### src/rtl/i2c_write_scheduler.sv
// Init sequencer and round-robin write arbiter in front of the I2C frame
// output block; one address/data pair per start/complete transaction.
module i2c_write_scheduler #(
    parameter int unsigned TIMEOUT_CYCLES = 4095
) (
    input  logic       i_clk,
    input  logic       i_rst,
    input  logic       i_req0_valid,
    input  logic [7:0] i_req0_addr,
    input  logic [7:0] i_req0_data,
    output logic       o_req0_ready,
    input  logic       i_req1_valid,
    input  logic [7:0] i_req1_addr,
    input  logic [7:0] i_req1_data,
    output logic       o_req1_ready,
    output logic [7:0] o_register_addr,
    output logic [7:0] o_data,
    output logic       o_start,
    input  logic       i_complete,
    output logic       o_init_done,
    output logic       o_busy,
    output logic       o_timeout_err
);

    typedef enum logic [2:0] {
        S_INIT_ISSUE,
        S_INIT_WAIT,
        S_ARB,
        S_ISSUE,
        S_WAIT
    } state_e;

    state_e      state_q, state_d;
    logic [1:0]  step_q, step_d;
    logic [15:0] cnt_q, cnt_d;
    logic        last_q, last_d;
    logic [7:0]  addr_q, addr_d;
    logic [7:0]  data_q, data_d;
    logic        start_q, start_d;
    logic        done_q, done_d;
    logic        err_q, err_d;
    logic        cmpl_q;

    logic [7:0]  rom_addr, rom_data;
    logic [16:0] cnt_inc;
    logic        evt, tmo, gnt0, gnt1;

    // PCA9685 bring-up: sleep, 50 Hz prescale, wake with auto-increment, totem-pole
    always_comb begin
        rom_addr = 8'h00;
        rom_data = 8'h10;
        unique case (step_q)
            2'd0: begin rom_addr = 8'h00; rom_data = 8'h10; end
            2'd1: begin rom_addr = 8'hFE; rom_data = 8'h79; end
            2'd2: begin rom_addr = 8'h00; rom_data = 8'h20; end
            2'd3: begin rom_addr = 8'h01; rom_data = 8'h04; end
            default: ;
        endcase
    end

    assign evt     = i_complete & ~cmpl_q;
    assign cnt_inc = {1'b0, cnt_q} + 17'd1;
    assign tmo     = cnt_inc >= 17'(TIMEOUT_CYCLES);

    // On a tie, the requester that did not win last time goes next
    assign gnt0 = i_req0_valid & (~i_req1_valid | last_q);
    assign gnt1 = i_req1_valid & (~i_req0_valid | ~last_q);

    assign o_req0_ready    = (state_q == S_ARB) & gnt0;
    assign o_req1_ready    = (state_q == S_ARB) & gnt1;
    assign o_busy          = (state_q != S_ARB);
    assign o_start         = start_q;
    assign o_register_addr = addr_q;
    assign o_data          = data_q;
    assign o_init_done     = done_q;
    assign o_timeout_err   = err_q;

    always_comb begin
        state_d = state_q;
        step_d  = step_q;
        cnt_d   = cnt_q;
        last_d  = last_q;
        addr_d  = addr_q;
        data_d  = data_q;
        start_d = 1'b0;
        done_d  = done_q;
        err_d   = err_q;
        unique case (state_q)
            S_INIT_ISSUE: begin
                start_d = 1'b1;
                addr_d  = rom_addr;
                data_d  = rom_data;
                cnt_d   = '0;
                state_d = S_INIT_WAIT;
            end
            S_INIT_WAIT: begin
                cnt_d = cnt_inc[15:0];
                if (evt) begin
                    step_d = step_q + 2'd1;
                    if (step_q == 2'd3) begin
                        done_d  = 1'b1;
                        state_d = S_ARB;
                    end else begin
                        state_d = S_INIT_ISSUE;
                    end
                end else if (tmo) begin
                    err_d   = 1'b1;
                    step_d  = 2'd0;
                    state_d = S_INIT_ISSUE;
                end
            end
            S_ARB: begin
                if (gnt0 | gnt1) begin
                    addr_d  = gnt1 ? i_req1_addr : i_req0_addr;
                    data_d  = gnt1 ? i_req1_data : i_req0_data;
                    last_d  = gnt1;
                    start_d = 1'b1;
                    state_d = S_ISSUE;
                end
            end
            S_ISSUE: begin
                cnt_d   = '0;
                state_d = S_WAIT;
            end
            S_WAIT: begin
                cnt_d = cnt_inc[15:0];
                if (evt) begin
                    state_d = S_ARB;
                end else if (tmo) begin
                    err_d   = 1'b1;
                    state_d = S_ARB;
                end
            end
            default: state_d = S_INIT_ISSUE;
        endcase
    end

    always_ff @(posedge i_clk or posedge i_rst) begin
        if (i_rst) begin
            state_q <= S_INIT_ISSUE;
            step_q  <= 2'd0;
            cnt_q   <= '0;
            last_q  <= 1'b1;
            addr_q  <= 8'h00;
            data_q  <= 8'h00;
            start_q <= 1'b0;
            done_q  <= 1'b0;
            err_q   <= 1'b0;
            cmpl_q  <= 1'b0;
        end else begin
            state_q <= state_d;
            step_q  <= step_d;
            cnt_q   <= cnt_d;
            last_q  <= last_d;
            addr_q  <= addr_d;
            data_q  <= data_d;
            start_q <= start_d;
            done_q  <= done_d;
            err_q   <= err_d;
            cmpl_q  <= i_complete;
        end
    end

endmodule
### config.mk
export PLATFORM = asap7
export DESIGN_NAME = i2c_write_scheduler
export DESIGN_NICKNAME = d
export VERILOG_FILES = /design/src/rtl/i2c_write_scheduler.sv
export SDC_FILE = /design/constraint.sdc
export NUM_CORES = 1
export LEC_CHECK = 0
export ABC_AREA = 0
export BUFFER_PORTS_ARGS = -buffer_cell BUFx2_ASAP7_75t_R
export CAP_MARGIN = 40
export CORE_MARGIN = 0.5
export CORE_UTILIZATION = 45
export CORNER = TC
export CTS_CLUSTER_DIAMETER = 5
export DETAILED_ROUTE_END_ITERATION = 10
export HOLD_SLACK_MARGIN = 6.0
export PLACE_DENSITY = 0.69
export SYNTH_ARGS = -nofsm -noshare
export SYNTH_HDL_FRONTEND = slang
export SYNTH_SLANG_ARGS = --single-unit
### constraint.sdc
# times in ps, capacitances in fF
create_clock -name i_clk -period 520 [get_ports i_clk]
set_input_delay 26 -clock i_clk [delete_from_list [all_inputs] [get_ports i_clk]]
set_output_delay 26 -clock i_clk [all_outputs]
set_load 2 [all_outputs]
# After elaboration in Yosys (flattened, before gate mapping)
# Index checks and enable logic that the tools add are counted.
# classes
n_reduce_logical	14
n_addsub	2
n_mux	20
n_eq_ne	11
order_cmp	1
bitwise	13
# op_table
cell	count
2-to-1 mux 8 bit	4
one-hot mux 16 bit (2 select lines)	1
one-hot mux 8 bit (2 select lines)	2
one-hot mux 8 bit (4 select lines)	1
one-hot mux 8 bit (3 select lines)	1
adder 16 x 1 -> 17 bit (second input constant)	1
greater-or-equal comparator 17 x 12 -> 1 bit (second input constant)	1
2-to-1 mux 3 bit	5
one-hot mux 3 bit (5 select lines)	1
AND reduction 3 bit	3
== test 3 x 2 -> 1 bit (second input constant)	2
2-to-1 mux 2 bit	3
!= test 3 bit (second input constant)	2
AND reduction 2 bit	3
nonzero test 2 bit	3
OR reduction 2 bit	3
bitwise AND 1 bit	5
NOT 1 bit	5
== test 2 bit (second input constant)	2
== test 3 x 1 -> 1 bit (second input constant)	1
== test 3 bit (second input constant)	1
zero test 3 bit	1
!= test 3 x 2 -> 1 bit (second input constant)	1
OR 1 bit	3
6 further kinds	6
# word_totals
reg_bits	42
out_inout_bits	22
inputBits	37
elab_cells	71

# Logic depth before layout (Yosys ltp)
# Gate-level depths: netlist of run 1.
# depth
word_depth	6
ltp_mapped	8
ltp_nobuf	6

# Least setup slack after synthesis of run 1
# Ideal clock, no wire load.
# synth_path
path_type	reg2reg
from	register cnt_q[2]
to	register cnt_q[15]
setup_time_ps	27.9
arrival_ps	309.9
t_required_ps	492.1
path_slack_ps	182.2
stages_incl_launch_ff	8
n_path_buf	2
synth_period_minus_slack_ps	337.8
path_cell_list	DFFASRHQNx1 BUFx6f OR5x1 BUFx6f OR5x1 OR3x2 OR3x1 AOI22x1
# synth_between
elab_chain_len	2
# synth_rtl
element	line_no	source
start, declared	35	logic [15:0] cnt_q, cnt_d;
start signal, assigned	153	cnt_q <= cnt_d;
adder 16 x 1 -> 17 bit	62	assign cnt_inc = {1'b0, cnt_q} + 17'd1;
one-hot mux 16 bit (2 select lines)	88	unique case (state_q)
# No other way between the ends.
# A chain may end at the register's enable or synchronous reset.

# Final worst setup path of run 1
# layout_path
from	register state_q[1]
to	output port o_req0_ready
# layout_between
elab_chain_len	2
# layout_rtl
element	line_no	source
start, declared	33	state_e state_q, state_d;
start signal, assigned	151	state_q <= state_d;
== test 3 x 2 -> 1 bit	69	assign o_req0_ready = (state_q == S_ARB) & gnt0;
bitwise AND 1 bit	69	
end, declared	11	output logic o_req0_ready,
# No other way between the ends.

==> flow_summary.ini, run 1 <==
[final_layout]
area_growth_pct = 21.6
post-route-util_pct = 56.0
fill_cells = 487
antenna_cells = 0
stdcell_count = 437
drive_gt1_share_pct = 31.0
nNetsFinal = 409
final_area_um2 = 45.0

[critical_path]
crit_buf_inv = 3
cp_data_arrival_time_ps = 365
crit_fanout = 16
worst_path_most_repeated_cell = INVx1
path_cells = INVx1 -> AND2x2 -> INVx1 -> AOI211x1 -> BUFx2
worstSetupStartpointType = register
critical_path.max_stage_delay_ps = 108
crit_required_ps = 494
path_class = register to output pin
critPathSlowestCell = DFFASRHQNx1
critical_path.endpoint_type = output pin
crit_family = buffers and inverters

[clock_network]
ctsResizeCount = 0
cts_root_buf = BUFx2
cts_sinks = 42
htreeDepth = 2
cts_tree = built
post_cts.repair.setup_buffers = 0
cts_hold_buf = 4
clockBufferDepth = 2
numCtsBuffers = 5
cts.clk_slew.worst_paths_ps = 35
worstSkewPairLatency_ps = 53

[sta]
slew-limit-headroom_pct = 47.3
fin_crit_ps = 391
setup_viol = 0
finClkSkew_ps = 5.00
hold_violations = 0
min_period_over_period_pct = 75.3
fmax_mhz = 2560
rsz0062_at_grt = false
worst_slack_ps = 129
final_max_slew_viol_count = 0
holdWs_ps = 8.99
max_slew.worst_pin.slew_ps = 169
setup_tns_ps = 0

[die]
die_x_um = 10.1
placementRows = 33
ioPinCount = 59
fp.dieH_um = 10.1
die-area_um2 = 101
core_area_um2 = 80.4
start_util_pct = 46.1

[route]
m3_length_um = 320
wire_per_inst_um = 1.56
wl_m2_um = 274
drt_iter0_markers = 80
drc = 0
first_pass_iters = 2
wl_m4_um = 56
ant_nets = 0
routed_wl_um = 680
via_per_inst = 6.41
maxUsedRoutingLayer = M5
dr_total_vias = 2800

[pwr]
peakVddDrop_mv = 2.89
p_total_mw = 0.481
p_leak_nw = 30.3
clkPwrFrac_pct = 9.2
p_sw_mw = 0.218
combPwrFrac_pct = 58.0
powerDensity_mw_per_mm2 = 10700
p_sw_share_pct = 45.3
p_seq_share_pct = 32.8
p_int_mw = 0.263

[global_routing]
grt_overflow = 0
grt_pass1_wl_um = 1130
track_usage_pct = 8.69
grt_start_max_net_pins = 43
grt_pass1_vias = 2535

[placement]
io_buffers = 58
dp_slack_ps = 155
placed_area_um2 = 44.0
place.gp.congestion = 0.537
place_hpwl_um = 503
numPlacedInstances = 424

[synth]
synthCells = 271
yosysWarnings = 1
synthDistinctLibCells = 34
seq_area_frac_synth_pct = 43.0
syn_area_um2 = 37.0
ys_ff_latch = 42
syn_avg_cell_area_um2 = 0.137

[run]
max_cap_viol_count = 0

[outcome]
status = completed

[worst_hold_path]
hold_path.class = input port to register
-- cell families after synthesis --
family | share of synthesized area, %
simple gates | 22.1
compound gates | 25.1
buf+inv | 7.56
flops | 43.0
xor+xnor | 2.17
other cells | 0.118
-- layer usage --
layer / GRT usage, % / vias to the layer above
M6: 0 / 0
M5: 2.95 / 0
M2: 21.3 / 1526
M4: 2.11 / 45
M7: 0 / -
M3: 16.4 / 152
M1: - / 1077
-- cells in the final DEF, fill, tap and decap left out, types with 3 or more instances in the layout --
master / count
AO32x1: 4
XOR2x2: 3
OR3x1: 7
AND3x1: 11
OR5x1: 4
OR2x2: 9
OAI21x1: 8
DFFASRHQNx1: 42
OA21x2: 9
TIEHIx1: 42
BUFx2: 70
AND2x2: 9
NOR2x1: 8
INVx1: 37
AO21x1: 36
AOI22x1: 12
NAND2x1: 32
OA211x2: 5
-- worst paths after layout --
| kind | startpoint | endpoint | slack (ps) | depth (start not counted) |
|---|---|---|---|---|
| worst max-delay path | state_q[1] | o_req0_ready | 129 | 5 |
| worst min-delay path | i_req0_data[7] | o_data[7] | 9 | 3 |
| worst max register to register | cnt_q[2] | cnt_q[15] | 150 | 5 |
| worst min register to register | o_init_done | o_init_done | 54 | 1 |
| max in group asynchronous | i_rst | last_q | 439 | 3 |
| min in group asynchronous | i_rst | cnt_q[4] | 10 | 3 |
-- worst reg2reg max path, stage by stage (launching register included) --
cell and delay, ps:
DFFASRHQNx1 89, OR5x1 84, OR5x1 77, OR3x2 51
OR3x1 36, AOI22x1 15
-- flip-flops by register name, summed over array words and instances (netlist names) --
name / count
step_q: 2
o_timeout_err: 1
cmpl_q: 1
o_data: 8
state_q: 3
o_init_done: 1
o_register_addr: 8
last_q: 1
o_start: 1
cnt_q: 16
-- layout make-up --
class	instances	area, µm²	area share (%)
tie cells	42	1.84	4.08
repair buffers	67	4.91	10.9
flip-flops and latches	42	15.9	35.4
clock buffers	6	0.539	1.20
inverters	37	1.62	3.60
multi-input cells	177	18.3	40.6
well taps	66	1.92	4.28
-- power by group through the flow --
stage          Combinational (mW)  Clock [mW]  Sequential [mW]
3_5_place_dp                0.278           0            0.161
5_1_grt                     0.292      0.0478            0.160
2_1_floorplan               0.244           0            0.145
3_3_place_gp                0.275           0            0.160
6_report                    0.279      0.0442            0.158
4_1_cts                     0.279      0.0453            0.158
-- synthesized netlist by cell type --
cell / instances / area share, %
OA211x2: 5 / 1.6
NAND2x2: 1 / 0.39
AO221x1: 1 / 0.39
BUFx3: 1 / 0.24
AND3x1: 11 / 2.6
AOI211x1: 1 / 0.47
BUFx6f: 2 / 0.79
NOR2x1: 8 / 1.9
BUFx2: 11 / 2.2
AND2x2: 9 / 2.1
AOI22x1: 12 / 4.7
TIEHIx1: 1 / 0.12
OR4x1: 2 / 0.55
NOR3x1: 2 / 0.87
OAI22x1: 2 / 0.79
OA21x2: 9 / 2.5
XNOR2x2: 2 / 0.87
XOR2x2: 3 / 1.3
AO21x1: 36 / 8.5
OR3x1: 7 / 1.7
OR2x2: 9 / 2.1
OR5x1: 4 / 1.3
OAI21x1: 8 / 2.5
OA31x2: 1 / 0.59
AOI21x1: 2 / 0.63
DFFASRHQNx1: 42 / 43
AO22x1: 1 / 0.35
AO32x1: 4 / 1.3
NAND2x1: 32 / 7.6
INVx1: 37 / 4.4
OR3x2: 1 / 0.28
OA22x2: 2 / 0.79
AND5x1: 1 / 0.32
NAND3x1: 1 / 0.43
(Power assumes the default switching activity.)
==> inputs of run 2 (changes only) <==
- ABC_AREA: 0 -> 1
- clock period: 520 -> 395 ps (I/O delays scaled with it)
==> run 2 against run 1 <==
Effect of this change: first-iteration DRC count fell by 51%; synthesized cell count rose by 0.37%; sequential share of layout area fell by 3.1 points; worst hold slack improved by 1.9 ps; via count rose by 4.5%; count of clock-buffer cells in the layout rose by 1; non-clock buffer count rose by 47; final cell count rose by 13%; sequential cell count did not move; sequential power rose by 23%; global-route usage rose by 0.48 points; register-to-register slack got worse by 89 ps; critical endpoint is now step_q[1]; largest cell class unchanged; largest power group unchanged; highest routed layer unchanged.
==> flow_summary.ini, run 2 <==
[critical_path]
rr_startpoint = cnt_q[0]
critical_path.endpoint_type = register
path_class = register to register
r2r_slack_ps = 61
rr_endpoint = step_q[1]
worstSetupStartpointType = register
crit_required_ps = 432
crit_fanout = 4
cp_data_arrival_time_ps = 371
rr_worst_depth = 10

[synth]
ys_top_cells_by_count = 49 x INVx1, 42 x DFFASRHQNx1, 26 x NOR2x1
seq_area_frac_synth_pct = 42.7
syn_avg_cell_area_um2 = 0.137
ys_ff_latch = 42
synth_top_area_cell = DFFASRHQNx1
synth-async-reset-ratio_pct = 100
yosysWarnings = 1
syn_area_um2 = 37.3
synthCells = 272
synth_most_common_cell = INVx1
synthFlopType = DFFASRHQNx1
synthDistinctLibCells = 29
synthTopCellsByArea = DFFASRHQNx1 43%, OAI21x1 6.3%, NOR2x1 6.1%, INVx1 5.8%, AOI22x1 5.5%
yosys.area.top_type_share_pct = 42.7

[route]
via_per_inst = 5.95
drc = 0
dr_total_vias = 2926
first_pass_iters = 4
drt_iter0_markers = 39
wire_per_inst_um = 1.47
ant_nets = 0
routed_wl_um = 721

[die]
fp.dieH_um = 10.1
die-area_um2 = 102
core_area_um2 = 80.4
die_x_um = 10.1
start_util_pct = 46.4
placementRows = 33
ioPinCount = 59

[global_routing]
grt_overflow = 0
grt_start_max_net_pins = 43
grt_pass1_wl_um = 1200
grt_pass1_vias = 2867
track_usage_pct = 9.17

[clock_network]
cts_tree = built
worstSkewPairLatency_ps = 56
post_cts.repair.setup_buffers = 0
cts_root_buf = BUFx2
cts_sinks = 42
clockBufferDepth = 2
htreeDepth = 2
cts.clk_slew.worst_paths_ps = 43
numCtsBuffers = 5

[sta]
setup_viol = 0
max_slew.worst_pin.slew_ps = 162
rsz0062_at_grt = false
min_period_over_period_pct = 84.6
fmax_mhz = 2990
setup_tns_ps = 0
holdWs_ps = 10.9
final_max_slew_viol_count = 0
slew-limit-headroom_pct = 49.4
finClkSkew_ps = 6.72
fin_crit_ps = 334
hold_violations = 0

[placement]
io_buffers = 58
place.gp.congestion = 0.529
place_hpwl_um = 515

[run]
max_cap_viol_count = 0

[worst_hold_path]
hp-start = i_req1_data[5]
whs_endpoint = o_data[5]
hold_path.class = input port to register
hold_path_depth = 5

[final_layout]
antenna_cells = 0
largest_register_ff_count = 16
nNetsFinal = 462
final_common_cell = BUFx2
mostFrequentLayoutCells = 115 x BUFx2, 49 x INVx1, 42 x DFFASRHQNx1, 42 x TIEHIx1, 26 x NOR2x1
drive_gt1_share_pct = 38.5
area_growth_pct = 32.6
largest_register = cnt_q

[pwr]
p_leak_nw = 35.6
powerDensity_mw_per_mm2 = 11700
peakVddDrop_mv = 4.31

[outcome]
status = completed
==> run 2: cell types whose count changed after synthesis, sizes merged, moves of 3 or more <==
cell   before  now
OA21        9   17
OR3         8    5
OR5         4    0
BUF        14    9
AO22        1    5
NOR2        8   28
INV        37   53
AOI21       2    8
NAND3       1    4
NAND2      33   16
OAI21       8   20
OR2         9    4
OA211       5    1
AO21       36   11
==> run 2: layout make-up <==
type | count | area (µm²)
clock inverter | 1 | 0.0729
fill | 462 | 31.0
multi-input combinational | 167 | 18.1
tap | 66 | 1.92
inverter | 53 | 2.41
clock buffer | 7 | 0.773
sequential | 42 | 15.9
timing repair buffer | 114 | 8.37
tie | 42 | 1.84
==> run 2: cells by family after synthesis <==
kind of cell	Yosys count	share of synthesized area (%)
xor gates and xnor gates	6	2.58
buffers and inverters	62	8.61
DFF	42	42.7
AOI/OAI and AO/OA	83	26.1
other	1	0.117
and+or+nand+nor	78	19.9
==> run 2: how the worst max path moves through the flow <==
stage / start / slack [ps] / endpoint
2_1_floorplan: cnt_q[0] / 79 / step_q[1]
3_3_place_gp: cnt_q[0] / 65 / step_q[1]
3_5_place_dp: cnt_q[0] / 64 / step_q[1]
4_1_cts: cnt_q[0] / 62 / step_q[1]
5_1_grt: cnt_q[0] / 49 / step_q[1]
6_report: cnt_q[0] / 61 / step_q[1]
==> run 2: routing by layer <==
| layer | wire length (µm) | global-route usage, % |
|---|---|---|
| M7 | 0 | 0 |
| M6 | 0 | 0 |
| M5 | 30 | 2.49 |
| M4 | 44 | 2.36 |
| M3 | 371 | 19.6 |
| M2 | 276 | 20.1 |
==> run 2: where the power goes <==
group | internal [mW] | switching [mW] | total (mW)
Sequential | 0.160 | 0.0346 | 0.194
Clock | 0.0351 | 0.0422 | 0.0773
Combinational | 0.126 | 0.179 | 0.305
==> run 2: timing repair <==
item | 4_1_cts | 5_1_grt
resized for setup | 0 | 0
hold buffers | 51 | 1
endpoints found under the setup margin | 0 | 0
hold endpoints to repair | 50 | 2
==> run 2: critical path, cell delays in order (launching register included) <==
cell and delay, ps:
DFFASRHQNx1 80, NOR2x2 26, NAND2x1 31, NOR2x1 33, XOR2x2 44, NOR2x1 14
NAND2x1 15, OAI21x1 14, NOR2x1 23, NOR2x1 21, OAI21x1 15
==> run 2: per-stage QoR <==
stage,utilization (%),instances,instance area [µm²],worst slack [ps],total power [mW]
final,61.5,492,49.4,60.9,0.576
after global routing,61.5,492,49.4,49.3,0.601
after CTS,61.4,491,49.3,62.2,0.578
after detailed placement,55.7,432,44.8,63.5,0.492
after global placement,55.7,432,44.8,65.1,0.489
after floorplan,-,313,39.1,79.0,0.436
